**config.mk**
```make
export PLATFORM = ihp-sg13g2
export DESIGN_NAME = window_anchor_scheduler
export DESIGN_NICKNAME = d
export VERILOG_FILES = /design/src/rtl/window_anchor_scheduler.sv
export SDC_FILE = /design/constraint.sdc
export NUM_CORES = 1
export LEC_CHECK = 0
export ABC_AREA = 1
export BUFFER_PORTS_ARGS = -buffer_cell sg13g2_buf_2
export CORE_MARGIN = 20
export CORE_UTILIZATION = 55
export DETAILED_ROUTE_END_ITERATION = 10
export PLACE_DENSITY = 0.91
export SLEW_MARGIN = 20
export SYNTH_ARGS = -nofsm -noshare
export SYNTH_HDL_FRONTEND = slang
export SYNTH_SLANG_ARGS = --single-unit
```
**constraint.sdc**
```tcl
create_clock -name clk -period 6.66 [get_ports clk]
set_input_delay 0.999 -clock clk [delete_from_list [all_inputs] [get_ports clk]]
set_output_delay 0.999 -clock clk [all_outputs]
set_load 0.005 [all_outputs]
```
**src/rtl/window_anchor_scheduler.sv**
```systemverilog
// window_anchor_scheduler
// Raster-scans every legal window anchor of an image and hands one anchor
// address per valid/ready transfer to the window address path. Supports
// pause (hold without dropping the presented anchor), abort (silent return
// to idle) and a one-cycle done pulse after the final transfer.
module window_anchor_scheduler #(
    parameter int H_IMAGE_LEN  = 35,
    parameter int V_IMAGE_LEN  = 35,
    parameter int H_WINDOW_LEN = 5,
    parameter int V_WINDOW_LEN = 5,
    parameter int H_STRIDE     = 1,
    parameter int V_STRIDE     = 1
) (
    input  logic        clk,
    input  logic        rst,
    input  logic        start,
    input  logic        abort,
    input  logic        pause,
    input  logic [31:0] base_addr_in,
    input  logic        anchor_ready,
    output logic        anchor_valid,
    output logic [31:0] anchor_addr,
    output logic        anchor_last,
    output logic [15:0] col_idx,
    output logic [15:0] row_idx,
    output logic [31:0] anchor_cnt,
    output logic        busy,
    output logic        done
);

    // Number of anchor positions per row / column of the frame
    localparam int NH = (H_IMAGE_LEN - H_WINDOW_LEN) / H_STRIDE + 1;
    localparam int NV = (V_IMAGE_LEN - V_WINDOW_LEN) / V_STRIDE + 1;

    localparam logic [15:0] COL_MAX = 16'(NH - 1);
    localparam logic [15:0] ROW_MAX = 16'(NV - 1);
    localparam logic [31:0] H_STEP  = 32'(H_STRIDE);
    localparam logic [31:0] V_STEP  = 32'(V_STRIDE * H_IMAGE_LEN);
    // A frame with a single anchor position flags its first anchor as last
    localparam logic SINGLE = (NH == 1) && (NV == 1);

    typedef enum logic [1:0] {
        S_IDLE,
        S_RUN,
        S_PAUSED,
        S_DONE
    } state_t;

    state_t      state_q, state_d;
    logic        valid_q, valid_d;
    logic [31:0] addr_q, addr_d;
    logic [31:0] row_base_q, row_base_d;
    logic        last_q, last_d;
    logic [15:0] col_q, col_d;
    logic [15:0] row_q, row_d;
    logic [31:0] cnt_q, cnt_d;
    logic        busy_q, busy_d;
    logic        done_q, done_d;
    logic        xfer;

    assign xfer = valid_q & anchor_ready;

    // Next-state logic: FSM transitions and anchor advance on each transfer
    always_comb begin
        state_d    = state_q;
        valid_d    = valid_q;
        addr_d     = addr_q;
        row_base_d = row_base_q;
        last_d     = last_q;
        col_d      = col_q;
        row_d      = row_q;
        cnt_d      = cnt_q;
        busy_d     = busy_q;
        done_d     = 1'b0;

        case (state_q)
            S_IDLE: begin
                // start takes precedence over abort here; abort is a no-op in idle
                if (start) begin
                    state_d    = S_RUN;
                    valid_d    = 1'b1;
                    addr_d     = base_addr_in;
                    row_base_d = base_addr_in;
                    col_d      = '0;
                    row_d      = '0;
                    cnt_d      = '0;
                    last_d     = SINGLE;
                    busy_d     = 1'b1;
                end
            end

            S_RUN: begin
                if (abort) begin
                    state_d = S_IDLE;
                    valid_d = 1'b0;
                    busy_d  = 1'b0;
                end else if (xfer) begin
                    cnt_d = cnt_q + 32'd1;
                    if (last_q) begin
                        // Final anchor accepted: finish regardless of pause
                        state_d = S_DONE;
                        valid_d = 1'b0;
                        busy_d  = 1'b0;
                        done_d  = 1'b1;
                    end else begin
                        if (col_q == COL_MAX) begin
                            col_d      = '0;
                            row_d      = row_q + 16'd1;
                            row_base_d = row_base_q + V_STEP;
                            addr_d     = row_base_q + V_STEP;
                        end else begin
                            col_d  = col_q + 16'd1;
                            addr_d = addr_q + H_STEP;
                        end
                        last_d = (col_d == COL_MAX) && (row_d == ROW_MAX);
                        if (pause) begin
                            state_d = S_PAUSED;
                            valid_d = 1'b0;
                        end else begin
                            valid_d = 1'b1;
                        end
                    end
                end else if (pause) begin
                    // Presented anchor is kept and re-offered after the pause
                    state_d = S_PAUSED;
                    valid_d = 1'b0;
                end
            end

            S_PAUSED: begin
                if (abort) begin
                    state_d = S_IDLE;
                    valid_d = 1'b0;
                    busy_d  = 1'b0;
                end else if (!pause) begin
                    state_d = S_RUN;
                    valid_d = 1'b1;
                end
            end

            S_DONE: begin
                state_d = S_IDLE;
            end

            default: begin
                state_d = S_IDLE;
                valid_d = 1'b0;
                busy_d  = 1'b0;
            end
        endcase
    end

    // State and registered outputs, cleared asynchronously on reset
    always_ff @(posedge clk or posedge rst) begin
        if (rst) begin
            state_q    <= S_IDLE;
            valid_q    <= 1'b0;
            addr_q     <= '0;
            row_base_q <= '0;
            last_q     <= 1'b0;
            col_q      <= '0;
            row_q      <= '0;
            cnt_q      <= '0;
            busy_q     <= 1'b0;
            done_q     <= 1'b0;
        end else begin
            state_q    <= state_d;
            valid_q    <= valid_d;
            addr_q     <= addr_d;
            row_base_q <= row_base_d;
            last_q     <= last_d;
            col_q      <= col_d;
            row_q      <= row_d;
            cnt_q      <= cnt_d;
            busy_q     <= busy_d;
            done_q     <= done_d;
        end
    end

    assign anchor_valid = valid_q;
    assign anchor_addr  = addr_q;
    assign anchor_last  = last_q;
    assign col_idx      = col_q;
    assign row_idx      = row_q;
    assign anchor_cnt   = cnt_q;
    assign busy         = busy_q;
    assign done         = done_q;

endmodule

```
==> results of run 1 <==
[final cells by class]
cell class / instances / area share (%)
clock buffer: 49 / 8.95
multi-input combinational: 682 / 37.2
inverter: 137 / 4.45
clock inverter: 6 / 0.194
timing repair buffer: 201 / 10.2
sequential: 134 / 39.0
[registers in the layout, indices dropped and copies added, names as in the netlist]
signal,cells
done,1
anchor_addr,32
anchor_last,1
anchor_cnt,32
busy,1
row_base_q,32
row_idx,16
state_q,2
col_idx,16
anchor_valid,1
[cell usage after synthesis (all sizes together)]
master,count
and3,5
xor2,2
a22oi,39
nand2b,19
nor2b,18
o21ai,80
a21oi,71
nand4,16
dfrbpq,134
nor3,43
nand3b,3
nand2,167
or2,1
xnor2,42
a21o,6
a221oi,4
and2,6
inv,137
buf,38
nor2,90
nand3,63
nor4,7
[stage by stage]
stage	setup slack, ns	util [%]
floorplan	3.16	-
global placement	3.45	62.2
detailed placement	3.31	62.2
CTS	3.56	68.5
global route	3.15	68.5
finish	3.50	68.5
[power groups by stage]
stage / Sequential, uW / Combinational (uW) / Clock (uW)
global route: 1530 / 951 / 1060
detailed placement: 1510 / 837 / 0
CTS: 1510 / 848 / 1020
finish: 1510 / 856 / 1010
global placement: 1510 / 806 / 0
floorplan: 1490 / 564 / 0
[per-layer routing]
metal,wire length (um),up-vias,track usage [%]
Metal1,-,3813,-
Metal2,16900,3481,28.2
Metal3,13700,313,16.3
Metal4,1660,0,0.283
Metal5,0,-,0
[worst register-to-register path, delay by kind of cell (launching register included)]
| kind | cells | stage delay, ns |
|---|---|---|
| flip-flops | 1 | 0.23 |
| AND/OR/NAND/NOR | 15 | 2.82 |
[cell families (layout without fill, tap and decap cells)]
kind of cell              count (synthesis)  count (layout)  synth area share, %
AOI/OAI and AO/OA                       200             200                 13.9
xor gates and xnor gates                 44              44                 4.60
buffers and inverters                   175             393                 7.67
DFF                                     134             134                 47.3
and+or+nand+nor                         438             438                 26.6
[worst paths after layout]
kind	startpoint	end	slack, ns	depth (start not counted)
worst max-delay path	anchor_addr[0]$_DFFE_PP0P_	anchor_addr[28]$_DFFE_PP0P_	3.50	15
worst min-delay path	row_idx[15]$_DFFE_PP0P_	row_idx[15]$_DFFE_PP0P_	0.32	2
worst max register to register	anchor_addr[0]$_DFFE_PP0P_	anchor_addr[28]$_DFFE_PP0P_	3.50	15
worst min register to register	row_idx[15]$_DFFE_PP0P_	row_idx[15]$_DFFE_PP0P_	0.32	2
max in group asynchronous	rst	row_base_q[11]$_DFFE_PP0P_	4.85	5
min in group asynchronous	rst	anchor_cnt[13]$_DFFE_PP0P_	1.02	2
==> impl_metrics.tcl, run 1 <==
set metrics [dict create \
    critical_path.max_stage_delay_ns 0.31 \
    cts_tree "done" \
    p_clk_share_pct 30.0 \
    die_w_um 199 \
    port_buffers 137 \
    slew_headroom_pct 80.2 \
    cts.sinks 134 \
    final_area_um2 16800 \
    layout_common_cells "nand2_1, inv_1, buf_2" \
    synth-seq-area-share_pct 47.3 \
    p_int_uw 2410 \
    clk_pin_slew_ns 0.02 \
    insertion_delay_ns 0.37 \
    critPathSlowestCell "nor3_2" \
    layout_min_cycle_time_ns 3.16 \
    total_power_uw 3380 \
    grt_pass1_vias 7423 \
    power_density_nw_per_um2 201 \
    grt.overflow.total 0 \
    synth_area_leaders "dfrbpq_1, nand2_1, inv_1" \
    crit_family "simple AND/OR/NAND/NOR gates" \
    post_cts_resized 0 \
    grt_max_degree 17 \
    hold_viol 0 \
    cts.path.max_buffers 3 \
    row_count 41 \
    synth_fp_nets 1029 \
    vdd_ir_drop_max_uv 5430 \
    drt_iter0_markers 566 \
    rsz0062_at_grt "false" \
    antenna_found_initial 0 \
    core_um2 24500 \
    tns_ns 0 \
    gp_congestion 0.538 \
    seqPwrFrac_pct 44.7 \
    p_leak_uw 0.599 \
    avgSynthCellArea_um2 14.0 \
    cts_setup_buffers 0 \
    dieArea_um2 39600 \
    via_per_inst 6.29 \
    yosysTopAreaCell "dfrbpq_1" \
    outcome "complete, but fails checks" \
    firstDrtPassIters 5 \
    htree_levels 5 \
    drc 0 \
    fmax_mhz 317 \
    cp-start-kind "flop" \
    finalCritPeriodShare_pct 47.4 \
    crit_arrival_ns 3.40 \
    hold_buffers 0 \
    violations "fanout limit" \
    avgRoutedWirePerCell_um 26.7 \
    fin_hold_ws_ns 0.315 \
    insertedDiodeCount 0 \
    critical_path_required_ns 6.90 \
    hpwl_mm 24.7 \
    fanout_violations 1 \
    share_comb_of_total_power_pct 25.3 \
    track_usage_pct 10.9 \
    syn2layout_area_growth_pct 21.1 \
    grt_pass1_wl_mm 49.8 \
    seq_area_um2 6560 \
    setup_viol 0 \
    mostFrequentLayoutCell "nand2_1" \
    cp-end-kind "flop" \
    ys_seq_elements 134 \
    fillCellCount 1163 \
    routed_wl_mm 32.2 \
    worstSetupPathType "reg2reg" \
    ys_types 31 \
    cp_cell_sequence "nand3_1, nor3_2, nand4_1, nor3_2, nand4_1, nor3_2, nand4_1, nor3_1, nand4_1, nor3_2, nand3_1, nand2_1, nand2_1, nand2_1, nand2_1" \
    path_buf_inv 0 \
    fin_worst_skew_ns 0.00911 \
    multiInputGateArea_um2 6260 \
    maxCapViolCount 0 \
    postSynthCellCount 991 \
    drive_gt1_share_pct 17.2 \
    ant_nets 0 \
    yosys_warnings 1 \
    cts-buffers-inserted 49 \
    vias 7607 \
    nWellTaps 0 \
    syn_area_um2 13900 \
    dp.cells 1154 \
    path_max_fanout 7 \
    nets 1243 \
    maxSlewViolCount 0 \
    dpl_cell_area_um2 15300 \
    fp.dieH_um 199 \
    p_switching_uw 967 \
    switching_share_pct 28.6 \
    cts_root_buffer "buf_8" \
    synth_top_area_share_pct 47.3 \
    min_path_type "reg2reg" \
    instances_no_fill 1209 \
    ios 138 \
    start_util_pct 56.6 \
    worst_pin_slew_ns 0.495 \
]
No activity file was read; power rests on OpenSTA's default activity.
==> run 2, diff against run 1 <==
==> constraint.sdc (replaced) <==
create_clock -name clk -period 3.3 [get_ports clk]
set_input_delay 0.495 -clock clk [delete_from_list [all_inputs] [get_ports clk]]
set_output_delay 0.495 -clock clk [all_outputs]
set_load 0.005 [all_outputs]
==> run 2 against run 1 <==
Net effect: the run still ends with fanout limit unresolved; global-route usage decreased by 0.14 points; largest power group unchanged; count of clock-buffer cells in the layout did not move; power grew 100%; final cell count increased by 0.33%; maximum frequency grew 2.5%; utilization is 0.19 points higher; highest routed layer unchanged; clock skew down 0.0025 ns; design area rose by 0.28%.
==> impl_metrics.tcl, run 2 (synthesized netlist as in run 1, its figures left out) <==
set metrics [dict create \
    outcome "complete, but fails checks" \
    violations "fanout limit" \
    fmax_mhz 325 \
    rr_worst_depth 17 \
    fp.dieH_um 199 \
    p_switching_uw 1940 \
    hold_buffers 0 \
    worstHoldPathCells 1 \
    dp.cells 1157 \
    critPathSlowestCell "nand4_1" \
    htree_levels 5 \
    grt_pass1_vias 7507 \
    layout_common_cells "nand2_1, inv_1, buf_2" \
    cp_cell_sequence "nand3_1, nor3_2, nand4_1, nor3_2, nand4_1, nor3_2, nand4_1, nor3_1, nand4_1, nor3_2, buf_8, nand2_1, nand2b_1, nand2_1, nand2_1, nand2_1, nand2_1" \
    cts-buffers-inserted 49 \
    fanout_violations 1 \
    maxCapViolCount 0 \
    ant_nets 0 \
    start_util_pct 56.6 \
    grt_pass1_wl_mm 49.5 \
    top_layer "Metal4" \
    finalCritPeriodShare_pct 93.3 \
    vdd_ir_drop_max_uv 8390 \
    gp_congestion 0.545 \
    cts_tree "done" \
    post_cts_resized 0 \
    min_path_type "reg2reg" \
    rsz0062_at_grt "false" \
    slew_headroom_pct 83.3 \
    p_int_uw 4870 \
    core_um2 24500 \
    r2r-start "anchor_addr[0]$_DFFE_PP0P_" \
    critical_path_required_ns 3.55 \
    grt_max_degree 17 \
    routed_wl_mm 31.6 \
    firstDrtPassIters 5 \
    tns_ns 0 \
    dr_wl_metal4_mm 1.45 \
    die_w_um 199 \
    fillCellCount 1158 \
    seq_area_um2 6560 \
    hold_viol 0 \
    hold_start "anchor_cnt[28]$_DFFE_PP0P_" \
    worst_pin_slew_ns 0.419 \
    syn2layout_area_growth_pct 21.4 \
    mostFrequentLayoutCell "nand2_1" \
    seqPwrFrac_pct 44.7 \
    cts_setup_buffers 0 \
    grt.overflow.total 0 \
    cpMostUsedCell "nand2_1" \
    drc 0 \
    p_clk_share_pct 29.9 \
    vias 7512 \
    drt_iter0_markers 530 \
    insertedDiodeCount 0 \
    multiInputGateArea_um2 6260 \
    avgRoutedWirePerCell_um 26.0 \
    track_usage_pct 10.7 \
    r2r_setup_slack_ns 0.22 \
    cts.sinks 134 \
    fin_worst_skew_ns 0.00657 \
    total_power_uw 6820 \
    insertion_delay_ns 0.37 \
    row_count 41 \
    switching_share_pct 28.5 \
    fin_util_pct 68.7 \
    cts.path.max_buffers 3 \
    power_density_nw_per_um2 404 \
    critical_path.max_stage_delay_ns 0.33 \
    hpwl_mm 24.3 \
    nets 1247 \
    ios 138 \
    worstSetupPathType "reg2reg" \
    antenna_found_initial 0 \
    drt-metal2-wl_mm 16.4 \
    crit_arrival_ns 3.33 \
    drive_gt1_share_pct 17.3 \
    clk_pin_slew_ns 0.03 \
    nWellTaps 0 \
    cp-start-kind "flop" \
    route.metal3.wl_mm 13.7 \
    path_max_fanout 7 \
    cts_root_buffer "buf_8" \
    setup_viol 0 \
    critical_path.startpoint "anchor_addr[0]$_DFFE_PP0P_" \
    maxSlewViolCount 0 \
    dieArea_um2 39600 \
    layout_min_cycle_time_ns 3.08 \
    share_comb_of_total_power_pct 25.4 \
    finalWorstSetupSlack_ns 0.220 \
    place_ws_ns 0.319 \
    cp-end-kind "flop" \
    p_leak_uw 0.596 \
    via_per_inst 6.19 \
    instances_no_fill 1213 \
    port_buffers 137 \
]
==> run 2: changes by cell type in the layout (fill, tap and decap cells not counted), sizes merged <==
cell	before	now
buf	250	254
==> run 2: worst max-delay path, delay by kind of cell (launching register included) <==
kind	cells	cell delay (ns)
simple gates	16	2.61
flops	1	0.22
buf+inv	1	0.12
==> run 2: power groups by stage <==
stage / registers (uW) / clock network, uW / logic (uW)
2_1_floorplan: 3000 / 0 / 1140
3_3_place_gp: 3040 / 0 / 1640
3_5_place_dp: 3060 / 0 / 1680
4_1_cts: 3040 / 2050 / 1710
5_1_grt: 3080 / 2130 / 1930
6_report: 3050 / 2040 / 1730
==> run 2: layout make-up <==
type | count | share of cell area [%]
timing repair buffer | 205 | 10.4
inverter | 137 | 4.43
sequential | 134 | 38.9
clock buffer | 49 | 8.92
multi-input combinational | 682 | 37.1
clock inverter | 6 | 0.194
==> run 2: through the flow <==
step	cell area (um^2)	hold slack, ns
global route	16900	0.326
finish	16900	0.302
detailed placement	15300	0.294
floorplan	13900	0.281
global placement	15300	0.287
CTS	16800	0.306
==> run 2: path summary, 6_finish.rpt <==
path	endpoint
setup / recovery	anchor_addr[28]$_DFFE_PP0P_
hold / removal	anchor_cnt[28]$_DFFE_PP0P_
setup reg to reg	anchor_addr[28]$_DFFE_PP0P_
hold reg to reg	anchor_cnt[28]$_DFFE_PP0P_
max in group asynchronous	anchor_addr[3]$_DFFE_PP0P_
min in group asynchronous	anchor_addr[30]$_DFFE_PP0P_
==> run 2: per-layer routing <==
metal   vias to the layer above  global-route usage (%)
Metal2                     3453                    27.1
Metal1                     3824                       -
Metal5                        -                       0
Metal4                        0                   0.520
Metal3                      235                    16.5
==> run 3, diff against run 2 <==
--- a/config.mk
+++ b/config.mk
@@ -8,9 +8,9 @@
 export ABC_AREA = 1
 export BUFFER_PORTS_ARGS = -buffer_cell sg13g2_buf_2
 export CORE_MARGIN = 20
-export CORE_UTILIZATION = 55
+export CORE_UTILIZATION = 57
 export DETAILED_ROUTE_END_ITERATION = 10
-export PLACE_DENSITY = 0.91
+export PLACE_DENSITY = 0.82
 export SLEW_MARGIN = 20
 export SYNTH_ARGS = -nofsm -noshare
 export SYNTH_HDL_FRONTEND = slang
==> constraint.sdc (replaced) <==
create_clock -name clk -period 3.3 [get_ports clk]
set_input_delay 0.33 -clock clk [delete_from_list [all_inputs] [get_ports clk]]
set_output_delay 0.33 -clock clk [all_outputs]
set_load 0.005 [all_outputs]
==> run 3 against run 2 <==
Net effect: count of clock-buffer cells in the layout did not move; first-iteration DRC count fell by 0.38%; clock skew rose by 0.0026 ns; critical path type unchanged; die area decreased by 2.8%; the run still ends with fanout limit unresolved; critical path depth is 3 lower; non-clock buffer count grew 1; power down 0.24%; worst setup slack better by 0.13 ns; global-route usage down 0.17 points; critical endpoint is now anchor_addr[30]$_DFFE_PP0P_; flip-flop and latch count unchanged.
==> impl_metrics.tcl, run 3 (synthesized netlist as in run 1, its figures left out) <==
set metrics [dict create \
    grt_pass1_vias 7357 \
    cts-buffers-inserted 49 \
    slew_headroom_pct 82.8 \
    crit_family "simple AND/OR/NAND/NOR gates" \
    hold_buffers 0 \
    gp_congestion 0.525 \
    crit_end "anchor_addr[30]$_DFFE_PP0P_" \
    dpl_cell_area_um2 15300 \
    cp-start-kind "flop" \
    worstReg2RegEnd "anchor_addr[30]$_DFFE_PP0P_" \
    dp.cells 1159 \
    fin_util_pct 71.7 \
    post_cts_resized 0 \
    worstSetupPathType "reg2reg" \
    fin_worst_skew_ns 0.00917 \
    mostFrequentLayoutCell "nand2_1" \
    critPathSlowestCell "nor3_2" \
    row_count 40 \
    rr_worst_depth 14 \
    cts.sinks 134 \
    cp_cell_sequence "nand3_1, nor3_2, nand4_1, nor3_2, nand4_1, nor3_2, nand4_1, nor3_1, nand4_1, nor3_2, nand2_1, xnor2_1, nand2_1, nand3_1" \
    fillCellCount 1091 \
    cts_setup_buffers 0 \
    via_per_inst 6.11 \
    drc 0 \
    fp.dieH_um 196 \
    worst-path-stages 14 \
    rsz0062_at_grt "false" \
    instances_no_fill 1214 \
    drive_gt1_share_pct 17.1 \
    critical_path.startpoint "anchor_addr[0]$_DFFE_PP0P_" \
    ant_nets 0 \
    clk_pin_slew_ns 0.02 \
    drt_iter0_markers 528 \
    setup_viol 0 \
    power_density_nw_per_um2 403 \
    fin_hold_ws_ns 0.182 \
    violations "fanout limit" \
    avgRoutedWirePerCell_um 25.2 \
    critical_path.max_stage_delay_ns 0.31 \
    dieArea_um2 38500 \
    layout_common_cells "nand2_1, inv_1, buf_2" \
    min_path_type "in2reg" \
    r2r-start "anchor_addr[0]$_DFFE_PP0P_" \
    port_buffers 137 \
    nWellTaps 0 \
    final_area_um2 16900 \
    start_util_pct 59.1 \
    nets 1248 \
    path_max_fanout 7 \
    fmax_mhz 338 \
    r2r_setup_slack_ns 0.35 \
    cts_root_buffer "buf_8" \
    ios 138 \
    outcome "complete, but fails checks" \
    grt_max_degree 17 \
    hold_viol 0 \
    die_w_um 196 \
    worst_pin_slew_ns 0.431 \
    cp-end-kind "flop" \
    firstDrtPassIters 5 \
    cts_tree "done" \
    finalCritPeriodShare_pct 89.5 \
    insertedDiodeCount 0 \
    vias 7413 \
    fanout_violations 1 \
    core_um2 23500 \
    maxCapViolCount 0 \
    tns_ns 0 \
    antenna_found_initial 0 \
    layout_min_cycle_time_ns 2.95 \
    syn2layout_area_growth_pct 21.3 \
    critical_path_required_ns 3.54 \
    htree_levels 5 \
    routed_wl_mm 30.6 \
    crit_arrival_ns 3.19 \
    path_buf_inv 0 \
    track_usage_pct 10.6 \
    hpwl_mm 23.5 \
    p_leak_uw 0.534 \
    maxSlewViolCount 0 \
    vdd_ir_drop_max_uv 7360 \
    insertion_delay_ns 0.37 \
    cts.path.max_buffers 3 \
    grt.overflow.total 0 \
    grt_pass1_wl_mm 47.6 \
]
run 3: changes by cell type in the layout (fill, tap and decap cells not counted), sizes merged:
cell and delta:
buf +1
run 3: worst min-delay path: stages:
cell     delay, ns
buf_2         0.06
a21oi_1       0.07
a22oi_1       0.05
run 3: worst min path at each step:
stage | startpoint | slack (ns) | to | depth (start not counted)
6_report | base_addr_in[9] | 0.18 | row_base_q[9]$_DFFE_PP0P_ | 3
5_1_grt | base_addr_in[10] | 0.16 | row_base_q[10]$_DFFE_PP0P_ | 3
4_1_cts | base_addr_in[9] | 0.16 | row_base_q[9]$_DFFE_PP0P_ | 3
3_5_place_dp | anchor_cnt[31]$_DFFE_PP0P_ | 0.29 | anchor_cnt[31]$_DFFE_PP0P_ | 2
3_3_place_gp | anchor_cnt[31]$_DFFE_PP0P_ | 0.29 | anchor_cnt[31]$_DFFE_PP0P_ | 2
2_1_floorplan | anchor_cnt[29]$_DFFE_PP0P_ | 0.28 | anchor_cnt[29]$_DFFE_PP0P_ | 1
run 3: power breakdown:
part | switching [uW] | internal [uW] | total (uW)
Clock | 596 | 1440 | 2040
Sequential | 243 | 2800 | 3040
Combinational | 1090 | 637 | 1720
run 3: cell type report:
cell class	count	area (um^2)	share of cell area, %
clock buffers	49	1500	8.93
flip-flops and latches	134	6560	39.0
inverters	137	748	4.44
clock inverters	6	32.7	0.194
multi-input cells	682	6260	37.1
repair buffers	206	1740	10.3
run 3: stage by stage:
step / total power [uW] / worst slack, ns
after floorplan: 4140 / 0.473
after global placement: 4700 / 0.572
after detailed placement: 4740 / 0.437
after CTS: 6800 / 0.431
after global routing: 7140 / 0.120
final: 6800 / 0.345
run 3: layer usage:
metal,track usage (%),wire length (um)
Metal5,0,0
Metal4,0.172,1010
Metal3,16.8,13500
Metal2,26.3,16100
